### src/rtl/diag_func_master.sv
// Diagnostic bus master: sequences one function command onto DIAG/DIAG_STROBE/DIAG_READ and EBUS.
// Optional read parity check enabled by defining DIAG_PARITY_CHK_EN.
module diag_func_master #(
    parameter int SETTLE_CYC = 4,
    parameter int STROBE_CYC = 2,
    parameter int READ_CYC   = 4
) (
    input  logic        clk,
    input  logic        rst_n,
    input  logic        cmd_valid,
    output logic        cmd_ready,
    input  logic [0:6]  cmd_func,
    input  logic [0:35] cmd_wdata,
    output logic        rsp_valid,
    input  logic        rsp_ready,
    output logic [0:6]  rsp_func,
    output logic [0:35] rsp_rdata,
    output logic        rsp_perr,
    output logic [0:6]  DIAG,
    output logic        DIAG_STROBE,
    output logic        DIAG_READ,
    output logic [0:35] ebus_dout,
    output logic        ebus_oe,
    input  logic [0:35] ebus_din,
    input  logic        ebus_par_in
);

    typedef enum logic [2:0] {S_IDLE, S_SETUP, S_STROBE, S_HOLD, S_READ, S_RESP} state_t;

    state_t      state_q, state_d;
    logic [7:0]  cnt_q, cnt_d;
    logic [0:6]  func_q, func_d;
    logic [0:35] wdata_q, wdata_d;
    logic [0:6]  diag_q, diag_d;
    logic        strobe_q, strobe_d, read_q, read_d, oe_q, oe_d;
    logic [0:35] dout_q, dout_d;
    logic        rsp_valid_q, rsp_valid_d, perr_q, perr_d;
    logic [0:35] rdata_q, rdata_d;
    logic [0:6]  rsp_func_q, rsp_func_d;
    logic        cnt_last, load_d, cap_perr;

`ifdef DIAG_PARITY_CHK_EN
    // Odd parity over data plus parity bit; an even total is an error.
    assign cap_perr = ~(^ebus_din ^ ebus_par_in);
`else
    logic unused_par;
    assign unused_par = ebus_par_in;
    assign cap_perr   = 1'b0;
`endif

    assign cnt_last  = (cnt_q == 8'd1);
    assign cmd_ready = (state_q == S_IDLE);

    always_comb begin
        state_d    = state_q;
        cnt_d      = cnt_q;
        func_d     = func_q;
        wdata_d    = wdata_q;
        rdata_d    = rdata_q;
        perr_d     = perr_q;
        rsp_func_d = rsp_func_q;
        case (state_q)
            S_IDLE: if (cmd_valid) begin
                state_d = S_SETUP;
                cnt_d   = 8'(SETTLE_CYC);
                func_d  = cmd_func;
                wdata_d = cmd_wdata;
            end
            S_SETUP: if (cnt_last) begin
                if (func_q[0]) begin
                    state_d = S_READ;
                    cnt_d   = 8'(READ_CYC);
                end else begin
                    state_d = S_STROBE;
                    cnt_d   = 8'(STROBE_CYC);
                end
            end else cnt_d = cnt_q - 8'd1;
            S_STROBE: if (cnt_last) state_d = S_HOLD;
                      else cnt_d = cnt_q - 8'd1;
            S_HOLD: begin
                state_d    = S_RESP;
                rdata_d    = '0;
                perr_d     = 1'b0;
                rsp_func_d = func_q;
            end
            S_READ: if (cnt_last) begin
                state_d    = S_RESP;
                rdata_d    = ebus_din;
                perr_d     = cap_perr;
                rsp_func_d = func_q;
            end else cnt_d = cnt_q - 8'd1;
            S_RESP: if (rsp_ready) state_d = S_IDLE;
            default: state_d = S_IDLE;
        endcase

        // Bus outputs are decoded from the next state so they come straight off flops.
        load_d      = !func_d[0] && (func_d[1:3] != 3'b000);
        diag_d      = (state_d inside {S_SETUP, S_STROBE, S_HOLD, S_READ}) ? func_d : '0;
        strobe_d    = (state_d == S_STROBE);
        read_d      = (state_d == S_READ);
        oe_d        = load_d && (state_d inside {S_SETUP, S_STROBE, S_HOLD});
        dout_d      = oe_d ? wdata_d : '0;
        rsp_valid_d = (state_d == S_RESP);
    end

    always_ff @(posedge clk or negedge rst_n) begin
        if (!rst_n) begin
            state_q     <= S_IDLE;
            cnt_q       <= '0;
            func_q      <= '0;
            wdata_q     <= '0;
            diag_q      <= '0;
            strobe_q    <= 1'b0;
            read_q      <= 1'b0;
            oe_q        <= 1'b0;
            dout_q      <= '0;
            rsp_valid_q <= 1'b0;
            perr_q      <= 1'b0;
            rdata_q     <= '0;
            rsp_func_q  <= '0;
        end else begin
            state_q     <= state_d;
            cnt_q       <= cnt_d;
            func_q      <= func_d;
            wdata_q     <= wdata_d;
            diag_q      <= diag_d;
            strobe_q    <= strobe_d;
            read_q      <= read_d;
            oe_q        <= oe_d;
            dout_q      <= dout_d;
            rsp_valid_q <= rsp_valid_d;
            perr_q      <= perr_d;
            rdata_q     <= rdata_d;
            rsp_func_q  <= rsp_func_d;
        end
    end

    assign DIAG        = diag_q;
    assign DIAG_STROBE = strobe_q;
    assign DIAG_READ   = read_q;
    assign ebus_oe     = oe_q;
    assign ebus_dout   = dout_q;
    assign rsp_valid   = rsp_valid_q;
    assign rsp_perr    = perr_q;
    assign rsp_rdata   = rdata_q;
    assign rsp_func    = rsp_func_q;

endmodule

### config.mk
export PLATFORM = asap7
export DESIGN_NAME = diag_func_master
export DESIGN_NICKNAME = d
export VERILOG_FILES = /design/src/rtl/diag_func_master.sv
export SDC_FILE = /design/constraint.sdc
export NUM_CORES = 1
export LEC_CHECK = 0
export BUFFER_PORTS_ARGS = -buffer_cell BUFx3_ASAP7_75t_R
export CORE_UTILIZATION = 33
export CORNER = BC
export DETAILED_ROUTE_END_ITERATION = 6
export PLACE_DENSITY = 0.52
export SLEW_MARGIN = 10
export SYNTH_ARGS = -nofsm -noshare
export SYNTH_HDL_FRONTEND = slang
export SYNTH_SLANG_ARGS = --single-unit
### constraint.sdc
# times in ps, capacitances in fF
create_clock -name clk -period 496 [get_ports clk]
set_clock_uncertainty 20 [all_clocks]
set_input_delay 74.4 -clock clk [delete_from_list [all_inputs] [get_ports clk]]
set_output_delay 74.4 -clock clk [all_outputs]
set_load 1 [all_outputs]
### asap7_excerpts/config.mk
# From asap7/config.mk (excerpt)
# A value set with ?= is a default, which the design's own settings replace.
export DONT_USE_CELLS          = *x1p*_ASAP7* *xp*_ASAP7*
export DONT_USE_CELLS          += SDF* ICG*
export IO_PLACER_H             ?= M4
export IO_PLACER_V             ?= M5
export PLACE_DENSITY ?= 0.60
export MIN_ROUTING_LAYER       ?= M2
export MIN_CLK_ROUTING_LAYER   ?= M4
export MAX_ROUTING_LAYER       ?= M7
### asap7_excerpts/tech.lef
# From asap7/lef/asap7_tech_1x_201209.lef (excerpt)
LAYER M1
  TYPE ROUTING ;
  DIRECTION VERTICAL ;
  PITCH 0.036 ;
  WIDTH 0.018 ;
END M1
LAYER M2
  TYPE ROUTING ;
  DIRECTION HORIZONTAL ;
  WIDTH 0.018 ;
  PITCH 0.045 0.036 ;
END M2
LAYER M3
  TYPE ROUTING ;
  DIRECTION VERTICAL ;
  PITCH 0.036 ;
  WIDTH 0.018 ;
END M3
LAYER M4
  TYPE ROUTING ;
  DIRECTION HORIZONTAL ;
  PITCH 0.048 ;
  WIDTH 0.024 ;
END M4
LAYER M5
  TYPE ROUTING ;
  DIRECTION VERTICAL ;
  PITCH 0.048 ;
  WIDTH 0.024 ;
END M5
LAYER M6
  TYPE ROUTING ;
  DIRECTION HORIZONTAL ;
  PITCH 0.064 ;
  WIDTH 0.032 ;
END M6
LAYER M7
  TYPE ROUTING ;
  DIRECTION VERTICAL ;
  PITCH 0.064 ;
  WIDTH 0.032 ;
  TYPE ROUTING ;
  DIRECTION VERTICAL ;
END M7
# From asap7/lef/asap7sc7p5t_28_R_1x_220121a.lef (excerpt)
SITE asap7sc7p5t
  CLASS CORE ;
  SIZE 0.054 BY 0.270 ;
END asap7sc7p5t
### asap7_excerpts/setRC.tcl
# From asap7/setRC.tcl (excerpt)
# Resistance in kohm and capacitance in fF, per um of wire. Final timing uses extracted values instead.
set_layer_rc -layer M2 -resistance 4.62311E-02 -capacitance 1.84542E-01
set_layer_rc -layer M3 -resistance 3.63251E-02 -capacitance 1.53955E-01
set_layer_rc -layer M4 -resistance 2.03083E-02 -capacitance 1.89434E-01
set_layer_rc -layer M5 -resistance 1.93005E-02 -capacitance 1.71593E-01
set_layer_rc -layer M6 -resistance 1.18619E-02 -capacitance 1.76146E-01
set_layer_rc -layer M7 -resistance 1.25311E-02 -capacitance 1.47030E-01
set_wire_rc -signal -resistance 3.23151E-02 -capacitance 1.73323E-01
set_wire_rc -clock -resistance 5.13971E-02 -capacitance 1.44549E-01
### asap7_excerpts/cells.lib
/* An excerpt, not the whole library; the values are those that the flow read. Cells: for some kinds
   of gate, the type with the most total area after synthesis (run 1). Some cells of the worst setup
   path after synthesis (run 1) are included. Some of that path's arcs have their delay table, with
   only the index points near the path's slews and loads. Of an arc's conditions, only those that
   set its delay on the path are kept. All files have the units and conditions of the first. Other
   cells, attributes and tables are omitted. */
/* asap7/lib/NLDM/asap7sc7p5t_AO_RVT_FF_nldm_211120.lib.gz */
library (asap7sc7p5t_AO_RVT_FF_nldm_211120) {
  delay_model : table_lookup;
  capacitive_load_unit (1,ff);
  leakage_power_unit : "1pW";
  time_unit : "1ps";
  voltage_unit : "1V";
  nom_temperature : 0;
  nom_voltage : 0.77;
  operating_conditions (PVT_0P77V_0C) {
    process : 1;
    temperature : 0;
    voltage : 0.77;
  }
  lu_table_template (delay_template_7x7_x1) {
    variable_1 : input_net_transition;
    variable_2 : total_output_net_capacitance;
  }
  cell (AOI211x1_ASAP7_75t_R) {
    area : 0.17496;
    pin (Y) {
      direction : output;
      function : "(!A1 * !B * !C) + (!A2 * !B * !C)";
      timing () {
        related_pin : "A2";
        timing_sense : negative_unate;
        timing_type : combinational;
        cell_rise (delay_template_7x7_x1) {
          index_1 ("10, 20");
          index_2 ("5.76, 11.52, 23.04");
          values ( \
            "29.7402, 51.4834, 94.9089", \
            "31.5111, 53.3311, 96.7907" \
          );
        }
      }
    }
    pin (A1) {
      direction : input;
      capacitance : 0.91577;
    }
    pin (A2) {
      direction : input;
      capacitance : 0.997;
    }
    pin (B) {
      direction : input;
      capacitance : 0.975073;
    }
    pin (C) {
      direction : input;
      capacitance : 1.05968;
    }
  }
  cell (AOI22x1_ASAP7_75t_R) {
    area : 0.1458;
    pin (Y) {
      direction : output;
      function : "(!A1 * !B1) + (!A1 * !B2) + (!A2 * !B1) + (!A2 * !B2)";
      timing () {
        related_pin : "B2";
        timing_sense : negative_unate;
        timing_type : combinational;
        when : "(!A1 * !A2 * B1)";
        cell_fall (delay_template_7x7_x1) {
          index_1 ("5, 10");
          index_2 ("0.72, 1.44, 2.88");
          values ( \
            "7.45216, 8.94902, 11.8825", \
            "8.91769, 10.416, 13.3641" \
          );
        }
      }
    }
    pin (A1) {
      direction : input;
      capacitance : 1.19891;
    }
    pin (A2) {
      direction : input;
      capacitance : 1.33496;
    }
    pin (B1) {
      direction : input;
      capacitance : 1.10319;
    }
    pin (B2) {
      direction : input;
      capacitance : 1.24856;
    }
  }
}
/* asap7/lib/NLDM/asap7sc7p5t_INVBUF_RVT_FF_nldm_220122.lib.gz */
library (asap7sc7p5t_INVBUF_RVT_FF_nldm_211120) {
  lu_table_template (delay_template_7x7_x1) {
    variable_1 : input_net_transition;
    variable_2 : total_output_net_capacitance;
  }
  cell (BUFx2_ASAP7_75t_R) {
    area : 0.0729;
    pin (Y) {
      direction : output;
      function : "A";
      timing () {
        related_pin : "A";
        timing_sense : positive_unate;
        timing_type : combinational;
        cell_rise (delay_template_7x7_x1) {
          index_1 ("5, 10, 20");
          index_2 ("2.88, 5.76, 11.52, 23.04");
          values ( \
            "15.1458, 19.2469, 27.0069, 42.2618", \
            "16.6819, 20.7855, 28.5441, 43.7948", \
            "19.4002, 23.4934, 31.2509, 46.5124" \
          );
        }
      }
    }
    pin (A) {
      direction : input;
      capacitance : 0.577042;
    }
  }
  cell (BUFx6f_ASAP7_75t_R) {
    area : 0.1458;
    pin (Y) {
      direction : output;
      function : "A";
      timing () {
        related_pin : "A";
        timing_sense : positive_unate;
        timing_type : combinational;
        cell_rise (delay_template_7x7_x1) {
          index_1 ("40, 80");
          index_2 ("5.76, 11.52");
          values ( \
            "20.5212, 23.5191", \
            "25.1298, 28.2278" \
          );
        }
      }
    }
    pin (A) {
      direction : input;
      capacitance : 1.33316;
    }
  }
}
/* asap7/lib/NLDM/asap7sc7p5t_OA_RVT_FF_nldm_211120.lib.gz */
library (asap7sc7p5t_OA_RVT_FF_nldm_211120) {
  cell (OA21x2_ASAP7_75t_R) {
    area : 0.10206;
    leakage_power () {
      value : 118.393;
    }
    pin (Y) {
      direction : output;
      function : "(A1 * B) + (A2 * B)";
    }
    pin (A1) {
      direction : input;
      capacitance : 0.618357;
    }
    pin (A2) {
      direction : input;
      capacitance : 0.64849;
    }
    pin (B) {
      direction : input;
      capacitance : 0.636321;
    }
  }
}
/* asap7/lib/NLDM/asap7sc7p5t_SIMPLE_RVT_FF_nldm_211120.lib.gz */
library (asap7sc7p5t_SIMPLE_RVT_FF_nldm_250407) {
  lu_table_template (delay_template_7x7) {
    variable_1 : input_net_transition;
    variable_2 : total_output_net_capacitance;
  }
  cell (AND3x1_ASAP7_75t_R) {
    area : 0.08748;
    cell_leakage_power : 64.4823;
    leakage_power () {
      value : 64.4823;
    }
    pin (Y) {
      direction : output;
      function : "(A * B * C)";
    }
    pin (A) {
      direction : input;
      capacitance : 0.653322;
    }
    pin (B) {
      direction : input;
      capacitance : 0.612447;
    }
    pin (C) {
      direction : input;
      capacitance : 0.645417;
    }
  }
  cell (AND3x2_ASAP7_75t_R) {
    area : 0.10206;
    pin (Y) {
      direction : output;
      function : "(A * B * C)";
      timing () {
        related_pin : "B";
        timing_sense : positive_unate;
        timing_type : combinational;
        cell_rise (delay_template_7x7) {
          index_1 ("10, 20");
          index_2 ("1.44, 2.88, 5.76");
          values ( \
            "21.4611, 24.3906, 29.2467", \
            "23.4622, 26.3911, 31.2366" \
          );
        }
      }
    }
    pin (A) {
      direction : input;
      capacitance : 0.654126;
    }
    pin (B) {
      direction : input;
      capacitance : 0.612335;
    }
    pin (C) {
      direction : input;
      capacitance : 0.645518;
    }
  }
  cell (AND4x1_ASAP7_75t_R) {
    area : 0.10206;
    pin (Y) {
      direction : output;
      function : "(A * B * C * D)";
      timing () {
        related_pin : "C";
        timing_sense : positive_unate;
        timing_type : combinational;
        cell_rise (delay_template_7x7) {
          index_1 ("5, 10");
          index_2 ("0.72, 1.44");
          values ( \
            "21.228, 24.1138", \
            "21.9798, 24.868" \
          );
        }
      }
    }
    pin (A) {
      direction : input;
      capacitance : 0.65759;
    }
    pin (B) {
      direction : input;
      capacitance : 0.613859;
    }
    pin (C) {
      direction : input;
      capacitance : 0.612111;
    }
    pin (D) {
      direction : input;
      capacitance : 0.630056;
    }
  }
  cell (OR2x2_ASAP7_75t_R) {
    area : 0.08748;
    pin (Y) {
      direction : output;
      function : "(A) + (B)";
      timing () {
        related_pin : "B";
        timing_sense : positive_unate;
        timing_type : combinational;
        cell_rise (delay_template_7x7) {
          index_1 ("10, 20, 40");
          index_2 ("1.44, 2.88");
          values ( \
            "15.043, 17.3886", \
            "17.8193, 20.1622", \
            "21.6832, 24.0893" \
          );
        }
      }
    }
    pin (A) {
      direction : input;
      capacitance : 0.574119;
    }
    pin (B) {
      direction : input;
      capacitance : 0.572042;
    }
  }
}
/* asap7/lib/NLDM/asap7sc7p5t_SEQ_RVT_FF_nldm_220123.lib */
library (asap7sc7p5t_SEQ_RVT_FF_nldm_220123) {
  cell (DFFASRHQNx1_ASAP7_75t_R) {
    area : 0.37908;
    leakage_power () {
      value : 190.671;
    }
    pin (QN) {
      direction : output;
      function : "IQN";
    }
    pin (CLK) {
      direction : input;
      capacitance : 0.503152;
    }
    pin (D) {
      direction : input;
      capacitance : 0.623429;
    }
    pin (RESETN) {
      direction : input;
      capacitance : 0.802909;
    }
    pin (SETN) {
      direction : input;
      capacitance : 1.16446;
    }
    ff (IQN,IQNN) {
      clear : "!SETN";
      clocked_on : "CLK";
      next_state : "!D";
      preset : "!RESETN";
    }
  }
}
# The excerpt's cells in the synthesized netlist (run 1)
# synth_cell_usage
cell_type	n	total_area_um2
DFFASRHQNx1	144	54.588
OA21x2	49	5.001
AND3x1	56	4.899
AND3x2	29	2.960
BUFx2	32	2.333
BUFx6f	4	0.583
AOI22x1	3	0.437
OR2x2	5	0.437
AOI211x1	2	0.350
AND4x1	1	0.102
types not in the excerpt (27)	269	20.266
total	594	91.956

# Worst setup path after synthesis (run 1), arc by arc
# Ideal clock, no wire load.
# synth_path_start
path_kind	input port to flip-flop
input_arrival_ps	74.4
# synth_arcs
cell_type	arc	edges	input_slew_ps	fanout	output_load_fF	arc_delay_ps	out_arrival_ps
AND4x1	C->Y	rise->rise	0.0	1	0.58	19.9	94.3
BUFx2	A->Y	rise->rise	9.9	8	5.76	20.8	115.1
OR2x2	B->Y	rise->rise	20.0	2	1.81	18.4	133.5
AOI22x1	B2->Y	rise->fall	9.1	1	1.00	9.2	142.7
AOI211x1	A2->Y	fall->rise	12.8	10	8.52	40.6	183.4
BUFx6f	A->Y	rise->rise	78.7	10	6.86	25.6	208.9
AND3x2	B->Y	rise->rise	12.2	1	0.62	20.2	229.2
# synth_capture
arrival_time_ps	229.2
required_time_ps	461.2
setup_slack_ps	232.0

==> metrics, run 1 <==
core area 274 um2; fin cells 1,038; GRT Overall Usage 6.95%; DP Area 115 um2; CTS resizes 0; clock buffer count from CTS 17; M4 WL 168 um; first-pass GRT wire length 3.07 mm; Setup Fix Bufs, Post-CTS 0; Finished Cell Area 121 um2; Sink Count 144; WL M3 880 um; yosys synthesis warning count 1; register area share after synthesis 59.4%; CTS tree built; DR pass1 iterations 3; Leak 59.5 nW; synthesized flop and latch total 144; fin. max-slew vios 0; most frequent cells in the layout BUFx3, DFFASRHQNx1, TIEHIx1; Iteration-0 DRC Markers 136; htree depth 4; Detailed Place HPWL 1.33 mm; min-delay worst type input pin to flop; fillcell total 1,499; grt ovf 0; die width 18.7 um; Setup crit start kind flop; unique cell type count in the Yosys netlist 37; cts hold-fix bufs 0; routed via count 6,368; Clk pin slew, worst setup/hold paths 15 ps; routability cong. 0.526; crit path time final 346 ps; pwr/cell area 17,400 mW/mm2; # setup viols final 0; largest net degree at the start of global routing 85; CP Data Arrival Time 381 ps; crit-path cells NAND2x1, NOR2x1, BUFx3, AO22x1, OR4x2, OA211x2; Worst R2R Setup Slack 150 ps; mapped cell area 92.0 um2; worst-path fanout max 44; share of layout cells above drive strength 1 35.9%; PortBufs 173; Worst Tran Pin Value 263 ps; I/O pin cnt 176; MaxCap Viol Count 0; Routed M2 length 793 um; Fin Setup TNS 0 ps; VDD IR max 4.89 mV; Residual DRC 0; starting density of the core 33.6%; routed len/inst 1.90 um; worst skew pair latency 63 ps; commonest non-fill, non-tap cell in the layout BUFx3; unrepaired setup endpoints after global routing no; outcome completed; root buffer cell BUFx4; die area 349 um2; Via density 6.13; crit end category flop; Slew Limit Headroom 17.7%; Final ANT Viol Nets 0; Cells after DPL 1,003; slowest cell delay on critical path 76 ps; vias in the first global route 5,916; die height 18.7 um; Final Routed Wirelength 1.97 mm; antenna diode count 0; Mapped Avg Cell Area 0.155 um2; row count 61; data required time of the critical path 531 ps; CP Class flop to flop; Hold Fails Final Rpt 0; Total Nets Final 987; final worst-path cycle share 69.7%; Clock Path Buffers 2; synthesized instance count 594; Max Freq 2.89 GHz; Final Hold Slack 4.68 ps; Area Growth Syn to Fin 31.9%; Slowest-stage cell, CP OR4x2
## registers in the layout (all words and copies together), names as in the netlist
| register | count |
|---|---|
| state_q | 3 |
| rsp_rdata | 36 |
| cnt_q | 8 |
| DIAG_READ | 1 |
| DIAG | 7 |
| DIAG_STROBE | 1 |
| ebus_dout | 36 |
| func_q | 7 |
| rsp_func | 7 |
| ebus_oe | 1 |
| rsp_valid | 1 |
| wdata_q | 36 |
## metrics by stage
stage	worst slack, ps	utilization (%)	total power [mW]
after CTS	151	44.2	2.13
after global routing	140	44.3	2.20
final	150	44.3	2.11
after global placement	153	41.9	1.69
after detailed placement	155	41.9	1.69
after floorplan	232	-	1.48
## final timing paths
check                                           to  cells past startpoint             startpoint
min                          wdata_q[11]$_DFF_PN0_                      2          cmd_wdata[11]
min in group asynchronous  ebus_dout[13]$_DFF_PN0_                      1                  rst_n
max in group asynchronous      func_q[6]$_DFF_PN0_                      2                  rst_n
max reg2reg                      DIAG[4]$_DFF_PN0_                      6   state_q[0]$_DFF_PN0_
min reg2reg                  wdata_q[26]$_DFF_PN0_                      2  wdata_q[26]$_DFF_PN0_
max                              DIAG[4]$_DFF_PN0_                      6   state_q[0]$_DFF_PN0_
## cell families after synthesis
| family | Yosys count | synth area share [%] |
|---|---|---|
| AOI/OAI and AO/OA | 122 | 13.6 |
| DFF | 144 | 59.4 |
| xor gates and xnor gates | 2 | 0.349 |
| and+or+nand+nor | 178 | 18.1 |
| adders and majority gates | 1 | 0.143 |
| other | 2 | 0.0951 |
| buffers and inverters | 145 | 8.39 |
## cell type report
| type | count | area (um2) | share of cell area, % |
|---|---|---|---|
| clock buffer | 19 | 3.67 | 3.03 |
| timing repair buffer | 183 | 16.1 | 13.3 |
| multi-input combinational | 303 | 29.6 | 24.4 |
| sequential | 144 | 54.6 | 45.0 |
| inverter | 109 | 4.80 | 3.95 |
| clock inverter | 13 | 2.70 | 2.22 |
| tie | 145 | 6.34 | 5.23 |
| tap | 122 | 3.56 | 2.93 |
## routing by layer
| layer | part of all wire (%) | vias up | track usage [%] |
|---|---|---|---|
| M7 | 0 | - | 0 |
| M6 | 0 | 0 | 0 |
| M5 | 6.5 | 0 | 2.99 |
| M4 | 8.5 | 117 | 2.62 |
| M3 | 45 | 339 | 12.6 |
| M2 | 40 | 3527 | 16.3 |
| M1 | - | 2385 | - |
## power by group
group,internal [mW],switching [mW],leakage (nW)
logic,0.491,0.462,38.9
clock network,0.229,0.206,4.64
registers,0.634,0.0922,16.0
total,1.35,0.760,59.5
## critical path, delay by kind of cell (launching register included)
| family | cells | cell delay (ps) |
|---|---|---|
| buffers and inverters | 1 | 33 |
| and+or+nand+nor | 3 | 118 |
| DFF | 1 | 75 |
| AOI/OAI and AO/OA | 2 | 77 |
## Yosys cell counts (all sizes together)
master	count	share of area (%)
AOI21	4	0.51
XNOR2	1	0.17
AND3	85	8.5
NOR2	4	0.38
OR3	6	0.57
MAJ	1	0.14
AO31	1	0.25
AO22	1	0.14
NAND3	2	0.35
INV	109	5.2
DFFASRHQN	144	59
AOI211	2	0.38
BUF	36	3.2
AND5	3	0.57
OA211	9	1.1
AND2	13	1.3
AO32	2	0.25
NAND2	52	4.9
AND4	1	0.11
TIEHI	1	0.048
OA33	1	0.16
OR5	1	0.13
AO21	48	4.6
OAI22	1	0.16
XOR2	1	0.17
OAI21	1	0.13
OR2	5	0.48
TIELO	1	0.048
OR4	6	0.68
OA21	49	5.4
AOI22	3	0.48
(Power assumes the default switching activity.)
==> run 2, diff against run 1 <==
- PLACE_DENSITY: 0.52 -> 0.54
- clock period: 496 -> 311 ps (I/O delays scaled with it)
==> run 2 against run 1 <==
Effect of this change:
- via count increased by 11%
- first-iteration DRC count down 61%
- core utilization up 4.3 points
- clock power rose by 51%
- flip-flop and latch count is the same
- sequential share of layout area fell by 4.0 points
- wire length is 4.1% higher
- critical endpoint is now DIAG[6]$_DFF_PN0_
- largest power group unchanged
==> metrics, run 2 (synthesis gave the netlist of run 1 again) <==
M3 Resource Use GR 14.5% (+1.9 points); M4 WL 164 um (-2.4%); Iteration-0 DRC Markers 53 (-61%); most frequent cells in the layout BUFx3, BUFx2, DFFASRHQNx1, TIEHIx1, INVx1; Area Growth Syn to Fin 44.7%; M2 Track Usage GR 16.4% (+0.054 points); Final ANT Viol Nets 0 (unchanged); Routed M2 length 780 um (-1.6%); worst-path fanout max 44 (unchanged); Setup crit start kind flop; CP Class flop to flop; # setup viols final 0 (unchanged); Worst Tran Pin Value 113 ps (-150 ps); Cells after DPL 1,009 (+0.60%); DP Area 116 um2 (+0.76%); data required time of the critical path 346 ps (-185 ps); Finished Cell Area 133 um2 (+9.7%); Worst R2R Setup Slack 33 ps (-117 ps); vias in the first global route 6,724 (+14%); crit path time final 278 ps (-67.8 ps); Hold Fails Final Rpt 0 (unchanged); fin cells 1,208 (+16%); Setup Fix Bufs, Post-CTS 0 (unchanged); M4 GRT Util 2.24% (-0.37 points); routability cong. 0.533 (+1.3%); grt ovf 0 (unchanged); Residual DRC 0 (unchanged); routed via count 7,040 (+11%); largest net degree at the start of global routing 45 (-47%); fillcell total 1,499 (unchanged); Sink Count 144 (unchanged); fin. max-slew vios 0 (unchanged); die height 18.7 um (unchanged); row count 61 (unchanged); PortBufs 173 (unchanged); worst skew pair latency 63 ps (about the same); I/O pin cnt 176 (unchanged); commonest non-fill, non-tap cell in the layout BUFx3; Total Nets Final 1,158 (+17%); core area 274 um2 (unchanged); pwr/cell area 25,600 mW/mm2 (+47%); Max Freq 3.59 GHz (+24%); RR Startpoint state_q[1]$_DFF_PN0_; Fin Setup TNS 0 ps (unchanged); die width 18.7 um (unchanged); Via density 5.83 (-5.0%); Hold Startpoint cmd_wdata[8]; clock buffer count from CTS 17 (unchanged); Leak 67.4 nW (+13%); crit end category flop; Slew Limit Headroom 64.7% (+47 points); min-delay worst type input pin to flop; share of layout cells above drive strength 1 45.9% (+10 points); GR peak layer M2; htree depth 4 (unchanged); antenna diode count 0 (unchanged); Detailed Place HPWL 1.39 mm (+4.1%); Clock Path Buffers 2 (unchanged); outcome completed; Clk pin slew, worst setup/hold paths 13 ps (-2 ps); die area 349 um2 (unchanged); routed len/inst 1.70 um (-11%); Final Routed Wirelength 2.05 mm (+4.1%); root buffer cell BUFx4; MaxCap Viol Count 0 (unchanged); CTS tree built; CP Data Arrival Time 313 ps (-67 ps); starting density of the core 33.6% (unchanged); final worst-path cycle share 89.4% (+20 points); first-pass GRT wire length 3.25 mm (+5.8%); DR pass1 iterations 3 (unchanged); unrepaired setup endpoints after global routing no; GRT Overall Usage 7.23% (+0.28 points); VDD IR max 7.21 mV (+47%); Setup crit start state_q[1]$_DFF_PN0_; WL M3 1.01 mm (+15%)
## run 2: per-stage QoR
| stage | hold WS (ps) | setup WS, ps | utilization (%) | power, mW |
|---|---|---|---|---|
| 6_report | 1.79 | 32.8 | 48.6 | 3.41 |
| 5_1_grt | 0.168 | 24.2 | 48.6 | 3.54 |
| 4_1_cts | 0.108 | 36.8 | 48.4 | 3.43 |
| 3_5_place_dp | 25.3 | 40.3 | 42.2 | 2.72 |
| 3_3_place_gp | 25.1 | 41.2 | 42.2 | 2.72 |
| 2_1_floorplan | 9.75 | 50.7 | - | 2.36 |
## run 2: per-layer routing
| metal | vias to the layer above | share of wire [%] |
|---|---|---|
| M3 | 355 | 49 |
| M2 | 3839 | 38 |
| M7 | - | 0 |
| M6 | 0 | 0 |
| M4 | 120 | 8.0 |
| M1 | 2726 | - |
| M5 | 0 | 4.6 |
## run 2: where the power goes
group	internal [mW]	switching, mW	leakage (nW)
registers	1.01	0.138	16.0
clock network	0.347	0.310	4.34
logic	0.839	0.767	47.1
total	2.20	1.22	67.4
## run 2: what timing repair did
action                    CTS  global route
gates resized for setup     0             0
hold endpoints to repair  144             8
hold buffers              160             8
## run 2: layout make-up
class                      count  area (um2)  area share, %
sequential                   144        54.6           41.0
multi-input combinational    303        29.6           22.2
timing repair buffer         354        29.0           21.8
tie                          145        6.34           4.77
inverter                     109        4.80           3.60
tap                          122        3.56           2.67
clock buffer                  18        3.54           2.66
clock inverter                13        1.68           1.26
## run 2: critical path, stage by stage (launching register included)
cell and delay (ps):
DFFASRHQNx1 70, NAND2x1 31, NOR2x1 24, AO22x1 27, OR4x2 32, BUFx6f 25, OA211x2 32
## run 2: worst paths after layout
| check | end | depth (start not counted) |
|---|---|---|
| setup / recovery | DIAG[6]$_DFF_PN0_ | 6 |
| min in group asynchronous | wdata_q[2]$_DFF_PN0_ | 4 |
| hold reg to reg | wdata_q[10]$_DFF_PN0_ | 2 |
| setup reg to reg | DIAG[6]$_DFF_PN0_ | 6 |
| max in group asynchronous | wdata_q[26]$_DFF_PN0_ | 4 |
| hold / removal | wdata_q[8]$_DFF_PN0_ | 4 |
==> run 3, diff against run 2 <==
- CORE_ASPECT_RATIO: unset -> 0.8
- GPL_ROUTABILITY_DRIVEN: unset -> 0
- PLACE_DENSITY: 0.54 -> 0.52
- clock period: 311 -> 280 ps (I/O delays scaled with it)
==> run 3 against run 2 <==
Effect of this change:
- setup slack worse by 17 ps
- maximum frequency increased by 5.4%
- flip-flop and latch count unchanged
- non-clock buffer count rose by 43
- sequential share of layout area is 1.0 points lower
- sequential power increased by 9%
- wire length up 6.7%
- largest cell class unchanged
- largest power group unchanged
==> metrics, run 3 (synthesis gave the netlist of run 1 again) <==
crit-path cells NAND2x1, NOR2x1, AO22x1, OR4x2, BUFx6f, OA211x2; worst path bufs/invs 1 (unchanged); Hold Fails Final Rpt 0 (unchanged); fillcell total 1,522 (+1.5%); crit path time final 264 ps (-14.1 ps); GRT Overall Usage 7.76% (+0.53 points); vias in the first global route 7,017 (+4.4%); final worst-path cycle share 94.3% (+4.9 points); CP Class flop to flop; CP Data Arrival Time 299 ps (-14 ps); min-delay worst type input pin to flop; crit end category flop; Final ANT Viol Nets 0 (unchanged); Slew Limit Headroom 53.3% (-11 points); grt ovf 0 (unchanged); Iteration-0 DRC Markers 180 (+240%); Clk pin slew, worst setup/hold paths 12 ps (about the same); antenna diode count 0 (unchanged); Area Growth Syn to Fin 48.4%; Largest delay share family, worst path simple AND/OR/NAND/NOR gates; VDD IR max 9.35 mV (+30%); fin. max-slew vios 0 (unchanged); worst-path fanout max 44 (unchanged); data required time of the critical path 315 ps (-31 ps); Clock Path Buffers 2 (unchanged); Final Power 4.05 mW (+19%); Seq. cell area 54.6 um2 (unchanged); Via density 5.87 (+0.74%); Cells after DPL 1,008 (-0.099%); pwr/cell area 29,700 mW/mm2 (+16%); clock buffer count from CTS 17 (unchanged); Setup Fix Bufs, Post-CTS 0 (unchanged); routed len/inst 1.76 um (+3.9%); slowest cell delay on critical path 62 ps (-7 ps); # setup viols final 0 (unchanged); share of layout cells above drive strength 1 48.1% (+2.1 points); worst skew pair latency 62 ps (about the same); CTS tree built; core area 277 um2 (+1.0%); Slowest-stage cell, CP DFFASRHQNx1; PortBufs 173 (unchanged); die height 16.9 um (-9.4%); most frequent cells in the layout BUFx2, BUFx3, DFFASRHQNx1, TIEHIx1, INVx1; Worst Tran Pin Value 150 ps (+36.7 ps); commonest non-fill, non-tap cell in the layout BUFx2; starting density of the core 33.2% (-0.33 points); htree depth 4 (unchanged); Setup crit start kind flop; unrepaired setup endpoints after global routing no; Sink Count 144 (unchanged); DR pass1 iterations 4 (+1); Finished Cell Area 136 um2 (+2.6%); MaxCap Viol Count 0 (unchanged); Leak 71.4 nW (+5.8%); fin cells 1,240 (+2.6%); outcome completed; Residual DRC 0 (unchanged); DP Area 116 um2 (+0.63%); routed via count 7,280 (+3.4%); first-pass GRT wire length 3.47 mm (+6.7%); row count 55 (-9.8%); die area 350 um2 (+0.12%); Fin Setup TNS 0 ps (unchanged); Total Nets Final 1,201 (+3.7%); Final Routed Wirelength 2.19 mm (+6.7%); largest net degree at the start of global routing 49 (+8.9%); Max Freq 3.79 GHz (+5.4%); I/O pin cnt 176 (unchanged); root buffer cell BUFx4; post-layout util 49.3% (+0.75 points); Detailed Place HPWL 1.41 mm (+1.5%); area of the multi-input gates 29.6 um2 (unchanged); die width 20.7 um (+11%)
run 3: changes by cell type in the layout (fill, tap and decap cells not counted):
cell | previous run | this run
CKINVDCx5p33 | 1 | 0
CKINVDCx6p67 | 1 | 0
BUFx12 | 0 | 4
BUFx2 | 168 | 201
BUFx8 | 1 | 4
BUFx6f | 8 | 10
BUFx3 | 178 | 187
INVx4 | 4 | 1
INVx3 | 3 | 5
INVx5 | 5 | 1
run 3: metrics by stage:
| stage | worst slack [ps] | hold WS, ps |
|---|---|---|
| after global placement | 21.3 | 25.1 |
| after global routing | 5.84 | 0.179 |
| final | 16.0 | 2.93 |
| after detailed placement | 19.5 | 25.3 |
| after CTS | 15.7 | 0.0853 |
| after floorplan | 19.7 | 5.10 |
run 3: cell type report:
type / instances / share of cell area, %
Clock buffer: 26 / 3.72
Clock inverter: 6 / 0.353
Inverter: 109 / 3.51
Multi-Input combinational cell: 303 / 21.7
Sequential cell: 144 / 40.0
Tap cell: 110 / 2.35
Tie cell: 145 / 4.65
Timing Repair Buffer: 397 / 23.7
run 3: power breakdown:
part	internal (mW)	total, mW	switching [mW]
clock network	0.512	0.823	0.311
logic	1.05	1.98	0.924
registers	1.12	1.25	0.128
run 3: worst paths after layout:
check / start / endpoint / slack (ps) / depth (start not counted)
max: state_q[1]$_DFF_PN0_ / DIAG[5]$_DFF_PN0_ / 16 / 6
min: cmd_func[3] / func_q[3]$_DFF_PN0_ / 3 / 3
max reg2reg: state_q[1]$_DFF_PN0_ / DIAG[5]$_DFF_PN0_ / 16 / 6
min reg2reg: func_q[4]$_DFF_PN0_ / rsp_func[4]$_DFFE_PN0P_ / 26 / 2
max in group asynchronous: rst_n / state_q[0]$_DFF_PN0_ / 170 / 4
min in group asynchronous: rst_n / rsp_rdata[2]$_DFFE_PN0P_ / 4 / 4
run 3: repair_timing:
action	4_1_cts	5_1_grt
gates resized for setup	0	0
endpoints found under the hold margin	160	3
hold buffers	197	3
endpoints found under the setup margin	0	0
run 3: metal layers:
layer	vias to the layer above	global-route usage, %	routed length, um
M2	3974	18.3	895
M6	0	0	0
M4	109	2.59	161
M3	384	15.0	1030
M7	-	0	0
M5	0	2.32	97
M1	2813	-	-
run 3: worst min-delay path, delay by kind of cell:
kind / cells / cell delay (ps)
AND/OR/NAND/NOR: 2 / 29
buffers and inverters: 1 / 10
